===== config.mk =====
export PLATFORM = ihp-sg13g2
export DESIGN_NAME = fifo_avalon_reader_flat
export DESIGN_NICKNAME = d
export VERILOG_FILES = /design/src/rtl/fifo_avalon_reader_pkg.sv /design/src/rtl/fifo_avalon_reader_if.sv /design/src/rtl/fifo_avalon_reader.sv /design/src/flat_wrapper.sv
export SDC_FILE = /design/constraint.sdc
export NUM_CORES = 1
export LEC_CHECK = 0
export BUFFER_PORTS_ARGS = -buffer_cell sg13g2_buf_2
export CORE_MARGIN = 24
export CORE_UTILIZATION = 40
export CTS_CLUSTER_DIAMETER = 150
export CTS_CLUSTER_SIZE = 5
export DETAILED_ROUTE_END_ITERATION = 6
export PLACE_DENSITY = 0.68
export SETUP_SLACK_MARGIN = 0.4
export SKIP_CTS_REPAIR_TIMING = 1
export SLEW_MARGIN = 30
export SYNTH_ARGS = -nofsm -noshare
export SYNTH_HDL_FRONTEND = slang
export SYNTH_SLANG_ARGS = --single-unit

===== constraint.sdc =====
create_clock -name clk -period 3.6 [get_ports clk]
set_clock_uncertainty 0.2 [all_clocks]
set_input_delay 0.72 -clock clk [delete_from_list [all_inputs] [get_ports clk]]
set_output_delay 0.72 -clock clk [all_outputs]
set_load 0.005 [all_outputs]

===== src/rtl/fifo_avalon_reader_pkg.sv =====
// Shared register map, bit positions and settle-FSM encoding for the Avalon FIFO reader.
package fifo_avalon_reader_pkg;

  localparam logic [1:0] REG_DATA   = 2'd0;
  localparam logic [1:0] REG_STATUS = 2'd1;
  localparam logic [1:0] REG_CTRL   = 2'd2;
  localparam logic [1:0] REG_POPCNT = 2'd3;

  localparam int unsigned STATUS_EMPTY_BIT     = 0;
  localparam int unsigned STATUS_FULL_BIT      = 1;
  localparam int unsigned STATUS_UNDERFLOW_BIT = 2;
  localparam int unsigned STATUS_READY_BIT     = 3;

  localparam int unsigned CTRL_IRQ_EN_BIT = 0;
  localparam int unsigned CTRL_CLR_UF_BIT = 1;

  localparam int unsigned DATA_VALID_BIT = 31;

  typedef enum logic [1:0] {
    StEmpty  = 2'd0,
    StSettle = 2'd1,
    StReady  = 2'd2
  } settle_state_e;

endpackage


===== src/rtl/fifo_avalon_reader_if.sv =====
// Avalon-MM slave bus plus FIFO pop port and interrupt of the FIFO reader.
interface fifo_avalon_reader_if #(
  parameter int unsigned DATA_WIDTH = 8
);
  logic                  avs_chipselect;
  logic [1:0]            avs_address;
  logic                  avs_read;
  logic                  avs_write;
  logic [31:0]           avs_writedata;
  logic [31:0]           avs_readdata;
  logic                  avs_waitrequest;
  logic                  fifo_rd;
  logic [DATA_WIDTH-1:0] fifo_r_data;
  logic                  fifo_empty;
  logic                  fifo_full;
  logic                  irq;

  // View of the reader block itself.
  modport slave (
    input  avs_chipselect, avs_address, avs_read, avs_write, avs_writedata,
    input  fifo_r_data, fifo_empty, fifo_full,
    output avs_readdata, avs_waitrequest, fifo_rd, irq
  );

  // View of the surrounding system (Nios II master and FIFO).
  modport master (
    output avs_chipselect, avs_address, avs_read, avs_write, avs_writedata,
    output fifo_r_data, fifo_empty, fifo_full,
    input  avs_readdata, avs_waitrequest, fifo_rd, irq
  );
endinterface


===== src/rtl/fifo_avalon_reader.sv =====
// Avalon-MM slave draining a first-word-fall-through FIFO: DATA/STATUS/CTRL/POPCNT registers,
// empty-exit settle guard, sticky underflow and a level interrupt.
module fifo_avalon_reader
  import fifo_avalon_reader_pkg::*;
#(
  parameter int unsigned DATA_WIDTH = 8,
  parameter int unsigned CNT_WIDTH  = 16
) (
  input logic                  clk,
  input logic                  reset_n,
  fifo_avalon_reader_if.slave  bus
);

  settle_state_e        state_q, state_d;
  logic [31:0]          readdata_q, readdata_d;
  logic                 underflow_q, underflow_d;
  logic                 irq_en_q, irq_en_d;
  logic [CNT_WIDTH-1:0] popcnt_q, popcnt_d;
  logic                 irq_q, irq_d;

  logic        rd_sel, data_rd, head_ok, waitrequest, accept, pop, wr_en;
  logic [31:0] data_word, status_word, ctrl_word, cnt_word;
  logic        unused_wd;

  assign unused_wd = ^bus.avs_writedata[31:2];

  always_comb begin
    state_d = state_q;
    case (state_q)
      StEmpty:  if (!bus.fifo_empty) state_d = StSettle;
      StSettle: state_d = bus.fifo_empty ? StEmpty : StReady;
      StReady:  if (bus.fifo_empty) state_d = StEmpty;
      default:  state_d = StEmpty;
    endcase
  end

  assign rd_sel      = bus.avs_chipselect & bus.avs_read;
  assign data_rd     = rd_sel & (bus.avs_address == REG_DATA);
  // The head is only trusted while still non-empty: after the last pop the FSM lags a cycle.
  assign head_ok     = (state_q == StReady) & ~bus.fifo_empty;
  assign waitrequest = data_rd & (state_q == StSettle);
  assign accept      = rd_sel & ~waitrequest;
  assign pop         = data_rd & head_ok;
  assign wr_en       = bus.avs_chipselect & bus.avs_write & ~bus.avs_read;

  always_comb begin
    data_word                              = '0;
    data_word[DATA_WIDTH-1:0]              = bus.fifo_r_data;
    data_word[DATA_VALID_BIT]              = 1'b1;
    status_word                            = '0;
    status_word[STATUS_EMPTY_BIT]          = bus.fifo_empty;
    status_word[STATUS_FULL_BIT]           = bus.fifo_full;
    status_word[STATUS_UNDERFLOW_BIT]      = underflow_q;
    status_word[STATUS_READY_BIT]          = (state_q == StReady);
    ctrl_word                              = '0;
    ctrl_word[CTRL_IRQ_EN_BIT]             = irq_en_q;
    cnt_word                               = '0;
    cnt_word[CNT_WIDTH-1:0]                = popcnt_q;
  end

  always_comb begin
    readdata_d = readdata_q;
    if (accept) begin
      unique case (bus.avs_address)
        REG_DATA:   readdata_d = head_ok ? data_word : '0;
        REG_STATUS: readdata_d = status_word;
        REG_CTRL:   readdata_d = ctrl_word;
        REG_POPCNT: readdata_d = cnt_word;
        default:    readdata_d = '0;
      endcase
    end
  end

  always_comb begin
    underflow_d = underflow_q;
    irq_en_d    = irq_en_q;
    popcnt_d    = popcnt_q;
    if (pop) popcnt_d = popcnt_q + CNT_WIDTH'(1);
    if (wr_en && bus.avs_address == REG_CTRL) begin
      irq_en_d = bus.avs_writedata[CTRL_IRQ_EN_BIT];
      if (bus.avs_writedata[CTRL_CLR_UF_BIT]) underflow_d = 1'b0;
    end
    if (wr_en && bus.avs_address == REG_POPCNT) popcnt_d = '0;
    // Set after clear so a simultaneous underflow event wins.
    if (data_rd && accept && !head_ok) underflow_d = 1'b1;
    irq_d = irq_en_q & ~bus.fifo_empty;
  end

  always_ff @(posedge clk or negedge reset_n) begin
    if (!reset_n) begin
      state_q     <= StEmpty;
      readdata_q  <= '0;
      underflow_q <= 1'b0;
      irq_en_q    <= 1'b0;
      popcnt_q    <= '0;
      irq_q       <= 1'b0;
    end else begin
      state_q     <= state_d;
      readdata_q  <= readdata_d;
      underflow_q <= underflow_d;
      irq_en_q    <= irq_en_d;
      popcnt_q    <= popcnt_d;
      irq_q       <= irq_d;
    end
  end

  assign bus.avs_readdata    = readdata_q;
  assign bus.avs_waitrequest = waitrequest;
  assign bus.fifo_rd         = pop;
  assign bus.irq             = irq_q;

endmodule


===== src/flat_wrapper.sv =====
// flat-port wrapper written by rule: the top's interface ports become plain ports
module fifo_avalon_reader_flat import fifo_avalon_reader_pkg::*;
#(
  parameter int unsigned DATA_WIDTH = 8,
  parameter int unsigned CNT_WIDTH  = 16
)
  (clk, reset_n, bus_avs_chipselect, bus_avs_address, bus_avs_read, bus_avs_write, bus_avs_writedata, bus_fifo_r_data, bus_fifo_empty, bus_fifo_full, bus_avs_readdata, bus_avs_waitrequest, bus_fifo_rd, bus_irq);
  fifo_avalon_reader_if #(.DATA_WIDTH(DATA_WIDTH)) bus_i ();
  input logic clk;
  input logic reset_n;
  input wire logic [$bits(bus_i.avs_chipselect)-1:0] bus_avs_chipselect;
  input wire logic [$bits(bus_i.avs_address)-1:0] bus_avs_address;
  input wire logic [$bits(bus_i.avs_read)-1:0] bus_avs_read;
  input wire logic [$bits(bus_i.avs_write)-1:0] bus_avs_write;
  input wire logic [$bits(bus_i.avs_writedata)-1:0] bus_avs_writedata;
  input wire logic [$bits(bus_i.fifo_r_data)-1:0] bus_fifo_r_data;
  input wire logic [$bits(bus_i.fifo_empty)-1:0] bus_fifo_empty;
  input wire logic [$bits(bus_i.fifo_full)-1:0] bus_fifo_full;
  output wire logic [$bits(bus_i.avs_readdata)-1:0] bus_avs_readdata;
  output wire logic [$bits(bus_i.avs_waitrequest)-1:0] bus_avs_waitrequest;
  output wire logic [$bits(bus_i.fifo_rd)-1:0] bus_fifo_rd;
  output wire logic [$bits(bus_i.irq)-1:0] bus_irq;
  assign bus_i.avs_chipselect = bus_avs_chipselect;
  assign bus_i.avs_address = bus_avs_address;
  assign bus_i.avs_read = bus_avs_read;
  assign bus_i.avs_write = bus_avs_write;
  assign bus_i.avs_writedata = bus_avs_writedata;
  assign bus_i.fifo_r_data = bus_fifo_r_data;
  assign bus_i.fifo_empty = bus_fifo_empty;
  assign bus_i.fifo_full = bus_fifo_full;
  assign bus_avs_readdata = bus_i.avs_readdata;
  assign bus_avs_waitrequest = bus_i.avs_waitrequest;
  assign bus_fifo_rd = bus_i.fifo_rd;
  assign bus_irq = bus_i.irq;
  fifo_avalon_reader #(.DATA_WIDTH(DATA_WIDTH), .CNT_WIDTH(CNT_WIDTH)) u_core (.clk(clk), .reset_n(reset_n), .bus(bus_i));
endmodule

===== ihp-sg13g2_excerpts/config.mk =====
# Excerpt of ihp-sg13g2/config.mk
# The design's config.mk overrides what is set with ?=.
export DONT_USE_CELLS += \
sg13g2_lgcp_1 \
sg13g2_sighold \
sg13g2_slgcp_1 \
sg13g2_dfrbp_2
export IO_PLACER_V ?= Metal2
export IO_PLACER_H ?= Metal3
export MIN_ROUTING_LAYER    ?= Metal2
export MAX_ROUTING_LAYER    ?= Metal5

===== ihp-sg13g2_excerpts/tech.lef =====
# Excerpt of ihp-sg13g2/lef/sg13g2_tech.lef
LAYER Metal2
  TYPE ROUTING ;
  DIRECTION VERTICAL ;
  PITCH 0.48 ;
  WIDTH 0.20 ;
END Metal2
LAYER Metal3
  TYPE ROUTING ;
  DIRECTION HORIZONTAL ;
  PITCH 0.42 ;
  WIDTH 0.20 ;
END Metal3
LAYER Metal4
  TYPE ROUTING ;
  DIRECTION VERTICAL ;
  PITCH 0.48 ;
  WIDTH 0.20 ;
END Metal4
LAYER Metal5
  TYPE ROUTING ;
  DIRECTION HORIZONTAL ;
  PITCH 0.42 ;
  WIDTH 0.20 ;
END Metal5
# Excerpt of ihp-sg13g2/lef/sg13g2_stdcell.lef
SITE CoreSite
  CLASS CORE ;
  SIZE 0.48 BY 3.78 ;
END CoreSite

===== ihp-sg13g2_excerpts/setRC.tcl =====
# Excerpt of ihp-sg13g2/setRC.tcl
# Resistance in kohm and capacitance in pF, per um of wire. Final timing uses extracted values instead.
set_layer_rc -layer Metal2 -resistance 2.53519E-03 -capacitance 1.69121E-04
set_layer_rc -layer Metal3 -resistance 1.54329E-03 -capacitance 1.82832E-04
set_layer_rc -layer Metal4 -resistance 6.31424E-04 -capacitance 1.66454E-04
set_layer_rc -layer Metal5 -resistance 6.84051E-04 -capacitance 8.57431E-05
set_wire_rc -signal -resistance 2.07259E-03 -capacitance 1.73072E-04
set_wire_rc -clock -resistance 2.48603E-03 -capacitance 1.44812E-04

===== ihp-sg13g2_excerpts/cells.lib =====
/* An excerpt, not the whole library; the values are those that the flow read. It holds, for a
   selection of cell families, the type with the most total area after synthesis of the first run.
   Some cells of the worst setup path after synthesis of the first run are included. Delay tables
   are given for some arcs of that path. Further tables are examples, with their first few index
   points only. Other cells, attributes and tables are omitted. */
/* ihp-sg13g2/lib/sg13g2_stdcell_typ_1p20V_25C.lib */
library (sg13g2_stdcell_typ_1p20V_25C) {
  delay_model : table_lookup;
  capacitive_load_unit (1,pf);
  leakage_power_unit : "1pW";
  time_unit : "1ns";
  voltage_unit : "1V";
  nom_temperature : 25;
  nom_voltage : 1.2;
  operating_conditions (sg13g2_stdcell_typ_1p20V_25C) {
    process : 1;
    temperature : 25;
    voltage : 1.2;
  }
  lu_table_template (TIMING_DELAY_7x7ds1) {
    variable_1 : input_net_transition;
    variable_2 : total_output_net_capacitance;
  }
  power_lut_template (passive_POWER_7x1ds1) {
    variable_1 : input_transition_time;
  }
  cell (sg13g2_buf_4) {
    area : 14.5152;
    pin (X) {
      direction : "output";
      function : "A";
      timing () {
        related_pin : "A";
        timing_sense : positive_unate;
        timing_type : combinational;
        cell_fall (TIMING_DELAY_7x7ds1) {
          index_1 ("0.0186, 0.0966, 0.174, 0.3294, 0.6408, 1.263, 2.5074");
          index_2 ("0.001, 0.0936, 0.156, 0.2592, 0.432, 0.72, 1.2");
          values ( \
            "0.0624446, 0.126646, 0.162059, 0.219971, 0.3164, 0.47678, 0.744084", \
            "0.0998451, 0.165055, 0.200625, 0.258456, 0.354944, 0.515315, 0.782426", \
            "0.124525, 0.191821, 0.227359, 0.285247, 0.381483, 0.541902, 0.809068", \
            "0.159644, 0.231784, 0.267445, 0.325087, 0.421314, 0.581694, 0.848629", \
            "0.206049, 0.287523, 0.324136, 0.381138, 0.476863, 0.636349, 0.903047", \
            "0.260422, 0.356317, 0.393672, 0.451581, 0.546171, 0.704788, 0.970741", \
            "0.316414, 0.433542, 0.476436, 0.536923, 0.632485, 0.792146, 1.05667" \
          );
        }
      }
    }
    pin (A) {
      direction : "input";
      capacitance : 0.00370215;
    }
  }
  cell (sg13g2_dfrbpq_1) {
    area : 48.9888;
    cell_leakage_power : 510.516;
    pin (Q) {
      direction : "output";
      function : "IQ";
    }
    pin (CLK) {
      direction : "input";
      capacitance : 0.00276968;
      internal_power () {
        rise_power (passive_POWER_7x1ds1) {
          index_1 ("0.0186, 0.0966");
          values ( \
            "0.0110468, 0.0106605" \
          );
        }
      }
    }
    pin (D) {
      direction : "input";
      capacitance : 0.00141962;
    }
    pin (RESET_B) {
      direction : "input";
      capacitance : 0.00508666;
    }
    ff (IQ,IQN) {
      clear : "RESET_B'";
      clocked_on : "CLK";
      next_state : "D";
    }
  }
  cell (sg13g2_inv_4) {
    area : 10.8864;
    pin (Y) {
      direction : "output";
      function : "!(A)";
      timing () {
        related_pin : "A";
        timing_sense : negative_unate;
        timing_type : combinational;
        cell_rise (TIMING_DELAY_7x7ds1) {
          index_1 ("0.0186, 0.0966, 0.174, 0.3294, 0.6408, 1.263, 2.5074");
          index_2 ("0.001, 0.0936, 0.156, 0.2592, 0.432, 0.72, 1.2");
          values ( \
            "0.01671, 0.0844096, 0.127816, 0.19952, 0.319393, 0.519524, 0.852236", \
            "0.031066, 0.126824, 0.17191, 0.243966, 0.363921, 0.563875, 0.897199", \
            "0.0379709, 0.16034, 0.210845, 0.285806, 0.406411, 0.6062, 0.939507", \
            "0.0459545, 0.212193, 0.275806, 0.363018, 0.491678, 0.694287, 1.02737", \
            "0.0547583, 0.287164, 0.373185, 0.487323, 0.642389, 0.864387, 1.20605", \
            "0.0626853, 0.384039, 0.507319, 0.662527, 0.868879, 1.14411, 1.53181", \
            "0.0663318, 0.503964, 0.678712, 0.903827, 1.19042, 1.56368, 2.05668" \
          );
        }
      }
    }
    pin (A) {
      direction : "input";
      capacitance : 0.0112211;
    }
  }
  cell (sg13g2_nand2_1) {
    area : 7.2576;
    cell_leakage_power : 81.2456;
    pin (Y) {
      direction : "output";
      function : "!(A*B)";
    }
    pin (A) {
      direction : "input";
      capacitance : 0.00288593;
    }
    pin (B) {
      direction : "input";
      capacitance : 0.00297812;
    }
  }
  cell (sg13g2_nand4_1) {
    area : 10.8864;
    pin (Y) {
      direction : "output";
      function : "!(A*B*C*D)";
      timing () {
        related_pin : "C";
        timing_sense : negative_unate;
        timing_type : combinational;
        cell_fall (TIMING_DELAY_7x7ds1) {
          index_1 ("0.0186, 0.0966, 0.174, 0.3294, 0.6408, 1.263, 2.5074");
          index_2 ("0.001, 0.0234, 0.039, 0.0648, 0.108, 0.18, 0.3");
          values ( \
            "0.0791897, 0.257114, 0.379621, 0.581898, 0.920276, 1.48483, 2.42468", \
            "0.10484, 0.287102, 0.410026, 0.612881, 0.951772, 1.51633, 2.45636", \
            "0.122763, 0.31317, 0.436788, 0.639716, 0.978718, 1.5433, 2.48382", \
            "0.149237, 0.359991, 0.487556, 0.692292, 1.03187, 1.59691, 2.53813", \
            "0.184844, 0.43981, 0.57861, 0.793643, 1.13878, 1.70466, 2.64554", \
            "0.231357, 0.56474, 0.728882, 0.968928, 1.3381, 1.91894, 2.86522", \
            "0.305536, 0.750595, 0.96008, 1.24848, 1.67121, 2.30329, 3.28792" \
          );
        }
      }
    }
    pin (A) {
      direction : "input";
      capacitance : 0.00287103;
    }
    pin (B) {
      direction : "input";
      capacitance : 0.00301034;
    }
    pin (C) {
      direction : "input";
      capacitance : 0.00302907;
    }
    pin (D) {
      direction : "input";
      capacitance : 0.00299934;
    }
  }
  cell (sg13g2_o21ai_1) {
    area : 9.072;
    cell_leakage_power : 126.64;
    pin (Y) {
      direction : "output";
      function : "!((A1+A2)*B1)";
    }
    pin (A1) {
      direction : "input";
      capacitance : 0.00337155;
    }
    pin (A2) {
      direction : "input";
      capacitance : 0.0033406;
    }
    pin (B1) {
      direction : "input";
      capacitance : 0.00320963;
    }
  }
}

# After elaboration in Yosys (flattened, before gate mapping)
# Index checks and enable logic that the tools add are counted.
# W data, S select, Z words.
# op_classes
n_bitwise	12
n_mux	11
n_eq_ne	7
add_sub_neg	1
reduce_logical	12
# ops
operator	count
$pmux W32 S4	1
$mux W16	2
$mux W32	1
$add A16 B1 Y16 const B	1
$and A1 B1 Y1	9
$eq A2 B2 Y1 const B	3
$mux W2	3
$pmux W2 S3	1
$reduce_bool A2 Y1	3
$eq A2 B1 Y1 const B	2
$logic_and A1 B1 Y1	4
$logic_not A2 Y1	2
$ne A2 B2 Y1 const B	2
$reduce_and A2 Y1	2
$mux W1	3
$not A1 Y1	3
$logic_not A1 Y1	1
# totals
regBits	53
elab_cells	49
output_inout_bits	35

# Depth between registers and ports, before layout
# Gate-level depths: netlist of the first run.
# logic_depth
depth_word	9
mapped_depth	8
mapped_depth_nobuf	6

# Worst setup path after synthesis of the first run
# OpenSTA, ideal clock, no wires.
# synth_timing
kind	in2out
startpoint	in bus_avs_read
endpoint	out bus_fifo_rd
t_required_ps	2680
arrival_ps	1189
slack_ps	1491
path_stages	5
n_path_buf	2
path_cell_list	and2_1 > nand4_1 > buf_4 > inv_4 > buf_4
# synth_via
elab_chain_len	3
# synth_lines
element	line_no	source
start: declaration	flat_wrapper.sv:13	input wire logic [$bits(bus_i.avs_read)-1:0] bus_avs_read;
$and A1 B1 Y1	fifo_avalon_reader.sv:37	assign rd_sel = bus.avs_chipselect & bus.avs_read;
$and A1 B1 Y1	fifo_avalon_reader.sv:38	assign data_rd = rd_sel & (bus.avs_address == REG_DATA);
$and A1 B1 Y1	fifo_avalon_reader.sv:43	assign pop = data_rd & head_ok;
end: declaration	flat_wrapper.sv:21	output wire logic [$bits(bus_i.fifo_rd)-1:0] bus_fifo_rd;
# Every way passes these cells.

# Final worst setup path of the first run
# layout_timing
startpoint	in bus_avs_address[1]
endpoint	out bus_fifo_rd
# layout_via
elab_chain_len	3
# layout_lines
element	line_no	source
start: declaration	flat_wrapper.sv:12	input wire logic [$bits(bus_i.avs_address)-1:0] bus_avs_address;
$logic_not A2 Y1	fifo_avalon_reader.sv:38	
$and A1 B1 Y1	fifo_avalon_reader.sv:38	
$and A1 B1 Y1	fifo_avalon_reader.sv:43	
# Every way passes these cells.

# Cells and area after synthesis of the first run, for the excerpt's cell types
# synth_cell_usage
cell_type	count	total_area_um2
dfrbpq_1	38	1861.6
nand2_1	30	217.7
o21ai_1	24	217.7
nand4_1	9	98.0
buf_4	2	29.0
inv_4	1	10.9
other types (22)	112	1041.4
total	216	3476.3

# Cell delays on the worst setup path before layout of the first run
# OpenSTA, ideal clock, no wires.
# synth_path_start
kind	in2out
port_arrival_ns	0.7200
# synth_arcs
cell_type	arc	edge_in_out	input_slew_ns	load_pF	arc_delay_ns	out_arrival_ns
and2_1	B to X	rise to rise	0.0000	0.0126	0.0992	0.8192
nand4_1	C to Y	rise to fall	0.0634	0.0036	0.1144	0.9336
buf_4	A to X	fall to fall	0.0841	0.0292	0.1137	1.0473
inv_4	A to Y	fall to rise	0.0388	0.0220	0.0374	1.0847
buf_4	A to X	rise to rise	0.0333	0.0323	0.1044	1.1891
# synth_capture
arrival_ns	1.1891
t_required_ns	2.6800
slack_ns	1.4909

==> results.tsv, run 1 <==
stage	metric	value	unit
worst_hold_path	hold_path_class	reg -> reg	
setup_path	path_class	in -> out	
floorplanning	io_pins	84	
place	place_area	0.00384	mm²
logic_synthesis	yosys-top-cells-count	38 x dfrbpq_1, 30 x nand2_1, 24 x buf_1, 24 x o21ai_1, 18 x nor2_1	
floorplanning	die-height	141	µm
logic_synthesis	ys_top_cells_by_area	dfrbpq_1 54%, nand2_1 6.3%, o21ai_1 6.3%	
setup_path	cp_cell_sequence	buf_2 > nor2_1 > nand4_1 > inv_4 > buf_2	
power	power_density	212	mW/mm²
finish	area_growth	14.6	%
floorplanning	fp-row-count	24	
sta	grt_setup_unrepaired	no	
logic_synthesis	ys_ff_latch	38	
setup_path	worst-endpoint-arrival	1.50	ns
clock_tree	cts_root_buffer	buf_4	
setup_path	max_stage_delay	0.41	ns
clock_tree	cts_buffers	9	
drt	dr.pass1.iters	4	
clock_tree	clkTransAtPathRegs	0.04	ns
sta	min_period	2.42	ns
drt	drc	0	
clock_tree	worstSkewPairLatency	0.22	ns
floorplanning	start_util	0.412	
logic_synthesis	synth.most_common_cell	dfrbpq_1	
drt	first_iter_violations	94	
global_routing	overflow	0	
power	p_leak	294	nW
global_routing	grt_pass1_vias	1565	
clock_tree	cts_tree	done	
sta	fin_crit_sh	0.672	
drt	wl_per_cell	23.0	µm
drt	antenna_left	0	
global_routing	grt_usage	0.0455	
drt	vias_per_cell	5.40	
sta	maxSlewHeadroom	0.824	
clock_tree	cts_buffer_depth	2	
setup_path	crit_path_start_kind	input port	
global_routing	grt_pass1_wl	9730	µm
setup_path	worstPathMaxFanout	7	
power	intPower	0.715	mW
sta	hold_violations	0	
setup_path	worstPathRequired	2.68	ns
power	vdd_ir_drop_max	0.00125	V
floorplanning	die_w	141	µm
sta	finalSetupViolCount	0	
setup_path	cp-end-kind	primary output	
logic_synthesis	syn_area_per_cell	16.1	µm²
sta	drv_fanout	0	
global_routing	grt_antenna_before_repair	0	
sta	hold_slack	0.0825	ns
power	p_sw_frac	0.151	
drt	finalWirelength	6200	µm
setup_path	slowest_stage	nand4_1	
job	drv_cap	0	
logic_synthesis	ys.flop_type	dfrbpq_1	
power	pwr-share-clk	0.216	
sta	fin_setup_tns	0	ns
logic_synthesis	synth_area_leader_cell	dfrbpq_1	
drt	dr_total_vias	1457	
finish	layout-drive-gt1-share	0.189	
power	p_sw	0.128	mW
power	seq_power_share	0.715	
place	numPortBuffers	38	
logic_synthesis	syn_inst	216	
power	pwr-share-comb	0.069	
floorplanning	dieArea	0.0199	mm²
floorplanning	core	0.00845	mm²
finish	stdcell_area	0.00398	mm²
setup_path	cpMostUsedCell	buf_2	
finish	fin_nets	319	
place	dp_hpwl	5090	µm
sta	worst_pin_slew	0.442	ns
sta	fmax	413	MHz
floorplanning	tap_cells	0	
sta	drv_slew	0	
logic_synthesis	synth_seq_area_share	0.536	
place	routabilityCongestion	0.504	
global_routing	grt_max_degree	9	
logic_synthesis	syn_area	0.00348	mm²
finish	diodes	0	
clock_tree	cts_num_sinks	38	
logic_synthesis	synth_cell_type_count	28	
finish	fill_cells	509	
clock_tree	htreeDepth	3	
logic_synthesis	synth_top_area_share	0.536	
run_status	status	finished clean	
logic_synthesis	ys_warn_count	1	
## per-stage QoR
step                utilization  power, mW  instances  setup slack, ns
floorplan                     -      0.640        230             1.49
global placement          0.455      0.667        259             1.17
detailed placement        0.455      0.668        259             1.19
CTS                       0.472      0.851        270             1.19
global route              0.472      0.878        270             1.12
finish                    0.472      0.843        270             1.18
## kinds of logic (layout without fill, tap and decap cells)
logic type | count (synthesis) | in the layout | share of synthesized area
other | 1 | 15 | 0.00209
muxes | 2 | 2 | 0.0104
xor gates and xnor gates | 11 | 11 | 0.0459
and+or+nand+nor | 90 | 90 | 0.225
AOI/OAI and AO/OA | 41 | 41 | 0.110
buffers and inverters | 33 | 73 | 0.0710
DFF | 38 | 38 | 0.536
## power groups by stage
| stage | registers, mW | clock network (mW) | logic [mW] |
|---|---|---|---|
| CTS | 0.603 | 0.189 | 0.0586 |
| global placement | 0.609 | 0 | 0.0579 |
| floorplan | 0.609 | 0 | 0.0317 |
| detailed placement | 0.609 | 0 | 0.0586 |
| finish | 0.603 | 0.182 | 0.0582 |
| global route | 0.604 | 0.207 | 0.0668 |
## final timing paths
check,to,slack [ns],from,cells after the start
worst min-delay path,u_core.bus.avs_readdata[2],0.08,u_core.bus.avs_readdata[2],2
min in group asynchronous,u_core.bus.avs_readdata[5],0.48,reset_n,1
worst max-delay path,bus_fifo_rd,1.18,bus_avs_address[1],5
max in group asynchronous,u_core.state_q[1],2.23,reset_n,3
worst max register to register,u_core.popcnt_q[4],1.83,u_core.state_q[0],8
worst min register to register,u_core.bus.avs_readdata[2],0.08,u_core.bus.avs_readdata[2],2
## metal layers
metal	GRT usage	routed length, µm	up-vias
Metal5	0	0	-
Metal4	0	47	0
Metal1	-	-	832
Metal3	0.0714	2760	13
Metal2	0.116	3400	612
## critical path: cells and delay by family
| family | cells | cell delay, ns |
|---|---|---|
| buffers and inverters | 3 | 0.26 |
| AND/OR/NAND/NOR | 2 | 0.52 |
## sequential cells by signal, indices dropped and copies added, names as in the netlist
name and count:
u_core.state_q 2, u_core.bus.avs_readdata 17, u_core.bus.irq 1, u_core.irq_en_q 1, u_core.popcnt_q 16, u_core.underflow_q 1
## final cells by class
class	instances	area (µm²)	area share
timing repair buffer	55	468	0.117
sequential	38	1860	0.467
inverter	7	43.5	0.0109
clock inverter	2	10.9	0.00273
clock buffer	9	131	0.0328
tie	15	109	0.0273
multi-input combinational	144	1360	0.342
## cell usage in the layout (no fill, tap or decap), types with 2 or more instances in the layout
| master | instances |
|---|---|
| buf_2 | 38 |
| dfrbpq_1 | 38 |
| nand2_1 | 30 |
| o21ai_1 | 24 |
| nor2_1 | 18 |
| buf_1 | 17 |
| tielo | 15 |
| a21oi_1 | 13 |
| nand4_1 | 9 |
| nor2b_1 | 9 |
| buf_4 | 9 |
| inv_1 | 8 |
| xor2_1 | 7 |
| nand3_1 | 5 |
| xnor2_1 | 4 |
| nand2b_1 | 3 |
| nor3_1 | 3 |
| a22oi_1 | 3 |
| and2_1 | 2 |
| and4_1 | 2 |
| nand3b_1 | 2 |
| nand2_2 | 2 |
| or3_1 | 2 |
| mux2_1 | 2 |
No activity file was read; power rests on OpenSTA's default activity.
==> inputs of run 2 (changes only) <==
--- a/config.mk
+++ b/config.mk
@@ -11,7 +11,7 @@
 export CTS_CLUSTER_DIAMETER = 150
 export CTS_CLUSTER_SIZE = 5
 export DETAILED_ROUTE_END_ITERATION = 6
-export PLACE_DENSITY = 0.68
+export PLACE_DENSITY = 0.7
 export SETUP_SLACK_MARGIN = 0.4
 export SKIP_CTS_REPAIR_TIMING = 1
 export SLEW_MARGIN = 30
==> constraint.sdc (replaced) <==
create_clock -name clk -period 2 [get_ports clk]
set_clock_uncertainty 0.2 [all_clocks]
set_input_delay 0.4 -clock clk [delete_from_list [all_inputs] [get_ports clk]]
set_output_delay 0.4 -clock clk [all_outputs]
set_load 0.005 [all_outputs]
==> results.tsv, run 2 (synthesis gave the netlist of run 1 again) <==
stage	metric	value	unit	change
place	dp_slack	0.257	ns	-0.936 ns
sta	hold_violations	0		unchanged
finish	diodes	0		unchanged
clock_tree	cts_tree	done		
clock_tree	htreeDepth	3		unchanged
setup_path	cp_cell_sequence	buf_2 > nor2_1 > nand4_1 > buf_4 > inv_4 > buf_2		
power	power_density	378	mW/mm²	+78%
clock_tree	worstSkewPairLatency	0.22	ns	about the same
floorplanning	dieArea	0.0199	mm²	unchanged
setup_path	worstPathMaxFanout	8		+1
floorplanning	io_pins	84		unchanged
sta	grt_setup_unrepaired	no		
sta	fin_setup_tns	0	ns	unchanged
sta	maxSlewHeadroom	0.918		+0.0941
setup_path	worstPathRequired	1.40	ns	-1.28 ns
sta	finalSetupViolCount	0		unchanged
global_routing	grt_antenna_before_repair	0		unchanged
sta	layout_setup_ws	0.442	ns	-0.739 ns
drt	finalWirelength	6110	µm	-1.5%
drt	dr.pass1.iters	4		unchanged
finish	ff_latch_area	0.00186	mm²	unchanged
clock_tree	cts_root_buffer	buf_4		
drt	first_iter_violations	52		-45%
finish	area_growth	15.3	%	
sta	drv_fanout	0		unchanged
setup_path	crit_path_start_kind	input port		
global_routing	overflow	0		unchanged
sta	worst_pin_slew	0.206	ns	-0.236 ns
sta	hold_slack	0.0801	ns	-0.00241 ns
place	numPortBuffers	38		unchanged
power	vdd_ir_drop_max	0.00160	V	+28%
floorplanning	tap_cells	0		unchanged
power	pwr-share-clk	0.213		-0.003
finish	multi_input_area	0.00136	mm²	unchanged
place	routabilityCongestion	0.492		-2.5%
clock_tree	cts_buffer_depth	2		unchanged
floorplanning	die-height	141	µm	unchanged
sta	fmax	642	MHz	
finish	layout-drive-gt1-share	0.195		+0.00596
place	dp_hpwl	5060	µm	-0.42%
global_routing	grt_pass1_vias	1563		-0.13%
power	seq_power_share	0.717		+0.002
global_routing	grt_pass1_wl	9640	µm	-0.89%
setup_path	cpMostUsedCell	buf_2		
finish	final_cell_mix	39 x buf_2, 38 x dfrbpq_1, 30 x nand2_1, 24 x o21ai_1, 18 x nor2_1		
setup_path	slowest_stage	nand4_1		
drt	wl_per_cell	22.5	µm	-2.2%
floorplanning	core	0.00845	mm²	unchanged
power	pwr-share-comb	0.070		about the same
clock_tree	cts_buffers	9		unchanged
run_status	status	finished clean		
job	drv_cap	0		unchanged
sta	fin_crit_sh	0.779		
finish	final_common_cell	buf_2		
global_routing	grt_max_degree	9		unchanged
setup_path	cp-end-kind	primary output		
global_routing	grt_usage	0.0446		-0.000815
sta	drv_slew	0		unchanged
worst_hold_path	hold_path_class	reg -> reg		
drt	dr_total_vias	1512		+3.8%
sta	min_period	1.56	ns	
setup_path	worst-endpoint-arrival	0.96	ns	-0.54 ns
power	p_sw	0.225	mW	+76%
floorplanning	start_util	0.412		unchanged
finish	fill_cells	510		+0.20%
power	p_leak	293	nW	-0.51%
floorplanning	die_w	141	µm	unchanged
power	intPower	1.29	mW	+80%
floorplanning	fp-row-count	24		unchanged
setup_path	path_class	in -> out		
power	p_sw_frac	0.149		-0.00262
drt	antenna_left	0		unchanged
clock_tree	cts_num_sinks	38		unchanged
setup_path	max_stage_delay	0.13	ns	-0.28 ns
finish	largest_reg_flops	17		unchanged
finish	fin_nets	321		+0.63%
drt	vias_per_cell	5.56		+3.0%
drt	drc	0		unchanged
power	totalPowerFinal	1.51	mW	+79%
clock_tree	clkTransAtPathRegs	0.04	ns	about the same
[run 2: cell types whose count changed in the layout (fill, tap and decap cells not counted), sizes merged]
cell | previous run | this run
buf | 64 | 66
[run 2: path summary, 6_finish.rpt]
path / start / cells after the start / to / slack, ns
max: bus_avs_address[1] / 6 / bus_fifo_rd / 0.44
min: u_core.bus.avs_readdata[1] / 2 / u_core.bus.avs_readdata[1] / 0.08
max reg2reg: u_core.popcnt_q[3] / 5 / u_core.popcnt_q[15] / 0.60
min reg2reg: u_core.bus.avs_readdata[1] / 2 / u_core.bus.avs_readdata[1] / 0.08
max in group asynchronous: reset_n / 3 / u_core.state_q[0] / 0.95
min in group asynchronous: reset_n / 1 / u_core.bus.avs_readdata[31] / 0.22
[run 2: routing by layer]
layer | GRT usage | routed length [µm] | up-vias | share of wire
Metal5 | 0 | 0 | - | 0
Metal4 | 0 | 68 | 0 | 0.011
Metal3 | 0.0696 | 2700 | 16 | 0.44
Metal2 | 0.114 | 3340 | 656 | 0.55
Metal1 | - | - | 840 | -
[run 2: final cells by class]
type,instances,share of cell area
sequential,38,0.464
multi-input combinational,144,0.340
timing repair buffer,57,0.123
clock buffer,9,0.0326
tie,15,0.0272
inverter,7,0.0109
clock inverter,2,0.00272
[run 2: critical path, delay by kind of cell]
kind	cells	cell delay (ns)
and+or+nand+nor	2	0.24
buffers and inverters	4	0.32
[run 2: per-stage QoR]
stage               area, µm²  cells  utilization
floorplan                3580    230            -
global placement         3850    260        0.456
detailed placement       3850    260        0.456
CTS                      3990    271        0.473
global route             4010    272        0.474
finish                   4010    272        0.474
[run 2: power by group through the flow]
stage / sequential (mW) / clock [mW] / combinational [mW]
3_3_place_gp: 1.10 / 0 / 0.104
6_report: 1.09 / 0.323 / 0.105
4_1_cts: 1.09 / 0.336 / 0.106
3_5_place_dp: 1.10 / 0 / 0.106
5_1_grt: 1.09 / 0.370 / 0.120
2_1_floorplan: 1.10 / 0 / 0.0570
==> inputs of run 3 (changes only) <==
--- a/config.mk
+++ b/config.mk
@@ -11,7 +11,7 @@
 export CTS_CLUSTER_DIAMETER = 150
 export CTS_CLUSTER_SIZE = 5
 export DETAILED_ROUTE_END_ITERATION = 6
-export PLACE_DENSITY = 0.7
+export PLACE_DENSITY = 0.68
 export SETUP_SLACK_MARGIN = 0.4
 export SKIP_CTS_REPAIR_TIMING = 1
 export SLEW_MARGIN = 30
==> constraint.sdc (replaced) <==
create_clock -name clk -period 1.6 [get_ports clk]
set_clock_uncertainty 0.2 [all_clocks]
set_input_delay 0.32 -clock clk [delete_from_list [all_inputs] [get_ports clk]]
set_output_delay 0.32 -clock clk [all_outputs]
set_load 0.005 [all_outputs]
==> results.tsv, run 3 (synthesis gave the netlist of run 1 again) <==
stage	metric	value	unit	change
run_status	status	finished clean		
place	routabilityCongestion	0.491		about the same
power	power_density	439	mW/mm²	+16%
setup_path	worstPathMaxFanout	6		-2
setup_path	path_depth	5		-1
sta	drv_fanout	0		unchanged
clock_tree	worstSkewPairLatency	0.22	ns	about the same
sta	fin_crit_sh	0.890		
finish	utilization	0.520		+0.0457
setup_path	crit_path_start_kind	flip-flop		
power	vdd_ir_drop_max	0.00335	V	+110%
drt	wl_per_cell	23.1	µm	+2.9%
sta	fin_setup_tns	0	ns	unchanged
power	p_leak	269	nW	-8.2%
sta	min_period	1.42	ns	
setup_path	slowest_stage	nand4_1		
global_routing	grt_pass1_wl	10100	µm	+4.6%
sta	grt_setup_unrepaired	yes		
drt	dr.pass1.iters	4		unchanged
worst_hold_path	hold_path_end	u_core.bus.avs_readdata[6]		
clock_tree	clkTransAtPathRegs	0.04	ns	about the same
setup_path	cp_cell_sequence	nand4_1 > nor3_2 > nand4_1 > xor2_1 > nor2_1		
worst_hold_path	hp-start	bus_fifo_r_data[6]		
setup_path	reg2reg_slack	0.18	ns	-0.42 ns
worst_hold_path	hold_path_class	in -> reg		
sta	maxSlewHeadroom	0.905		-0.0133
floorplanning	die-height	141	µm	unchanged
global_routing	grt_pass1_vias	1631		+4.4%
floorplanning	dieArea	0.0199	mm²	unchanged
place	dp_hpwl	5170	µm	+2.0%
clock_tree	cts_num_sinks	38		unchanged
global_routing	grt_max_degree	9		unchanged
setup_path	path_class	reg -> reg		
setup_path	worst-endpoint-arrival	1.33	ns	+0.37 ns
floorplanning	core	0.00845	mm²	unchanged
drt	drc	0		unchanged
sta	finalSetupViolCount	0		unchanged
sta	fmax	702	MHz	
drt	finalWirelength	6960	µm	+14%
sta	worst_pin_slew	0.239	ns	+0.0334 ns
setup_path	path_delay_family	simple AND/OR/NAND/NOR gates		
clock_tree	cts_buffers	9		unchanged
finish	area_growth	26.4	%	
drt	dr_total_vias	1690		+12%
finish	final_cell_mix	40 x buf_2, 39 x buf_1, 33 x dfrbpq_1, 30 x nand2_1, 24 x o21ai_1		
clock_tree	cts_root_buffer	buf_4		
power	totalPowerFinal	1.93	mW	+27%
finish	fill_cells	521		+2.2%
setup_path	r2r_start	u_core.popcnt_q[4]		
finish	final_common_cell	buf_2		
drt	vias_per_cell	5.61		+1.0%
worst_hold_path	holdPathStages	3		+1
floorplanning	start_util	0.412		unchanged
drt	antenna_left	0		unchanged
finish	fin_nets	350		+9.0%
floorplanning	fp-row-count	24		unchanged
clock_tree	cts_tree	done		
drt	first_iter_violations	128		+150%
global_routing	grt_antenna_before_repair	0		unchanged
setup_path	reg2reg_to	u_core.popcnt_q[13]		
setup_path	cp-end-kind	flip-flop		
setup_path	worst-r2r-cell-count	5		unchanged
global_routing	grt_usage	0.0458		+0.00112
setup_path	max_stage_delay	0.24	ns	+0.11 ns
setup_path	cpMostUsedCell	nand4_1		
job	drv_cap	0		unchanged
clock_tree	cts_buffer_depth	2		unchanged
clock_tree	htreeDepth	3		unchanged
finish	diodes	0		unchanged
global_routing	overflow	0		unchanged
sta	drv_slew	0		unchanged
floorplanning	tap_cells	0		unchanged
sta	hold_violations	0		unchanged
finish	layout-drive-gt1-share	0.236		+0.0410
floorplanning	die_w	141	µm	unchanged
setup_path	worstPathRequired	1.50	ns	+0.10 ns
finish	largest_reg_flops	17		unchanged
floorplanning	io_pins	84		unchanged
setup_path	cp_num_buf_inv	0		-4
place	numPortBuffers	38		unchanged
-- run 3: metal layers --
metal	wire (µm)	vias up	GRT usage
Metal5	0	-	0
Metal3	3000	44	0.0741
Metal4	278	0	0
Metal2	3680	753	0.113
Metal1	-	893	-
-- run 3: worst max path at each step --
stage                  startpoint                   to
2_1_floorplan        bus_avs_read  u_core.popcnt_q[12]
3_3_place_gp   bus_avs_chipselect          bus_fifo_rd
3_5_place_dp         bus_avs_read          bus_fifo_rd
4_1_cts         u_core.state_q[0]          bus_fifo_rd
5_1_grt        u_core.popcnt_q[4]  u_core.popcnt_q[15]
6_report       u_core.popcnt_q[4]  u_core.popcnt_q[13]
-- run 3: cell type report --
cell class | count | area, µm² | area share
flip-flops and latches | 38 | 1870 | 0.426
repair buffers | 86 | 827 | 0.188
clock inverters | 2 | 10.9 | 0.00248
clock buffers | 9 | 131 | 0.0297
inverters | 7 | 50.8 | 0.0116
tie cells | 15 | 109 | 0.0248
multi-input cells | 144 | 1400 | 0.318
-- run 3: through the flow --
stage | cell area, µm² | setup WS (ns) | hold slack (ns) | std cells
2_1_floorplan | 3630 | 0.304 | 0.0575 | 230
3_3_place_gp | 3920 | 0.0734 | 0.0728 | 266
3_5_place_dp | 3920 | 0.0696 | 0.0750 | 266
4_1_cts | 4060 | 0.0309 | 0.0446 | 277
5_1_grt | 4390 | 0.109 | 0.0387 | 301
6_report | 4390 | 0.176 | 0.0565 | 301
-- run 3: tightest hold or removal path, stage by stage --
cell	delay [ns]
buf_2	0.06
nand2_1	0.03
o21ai_1	0.04
-- run 3: report_power, final --
group / total, mW / switching (mW) / internal (mW)
clock network: 0.421 / 0.211 / 0.210
logic: 0.149 / 0.0746 / 0.0740
registers: 1.36 / 0.0173 / 1.34
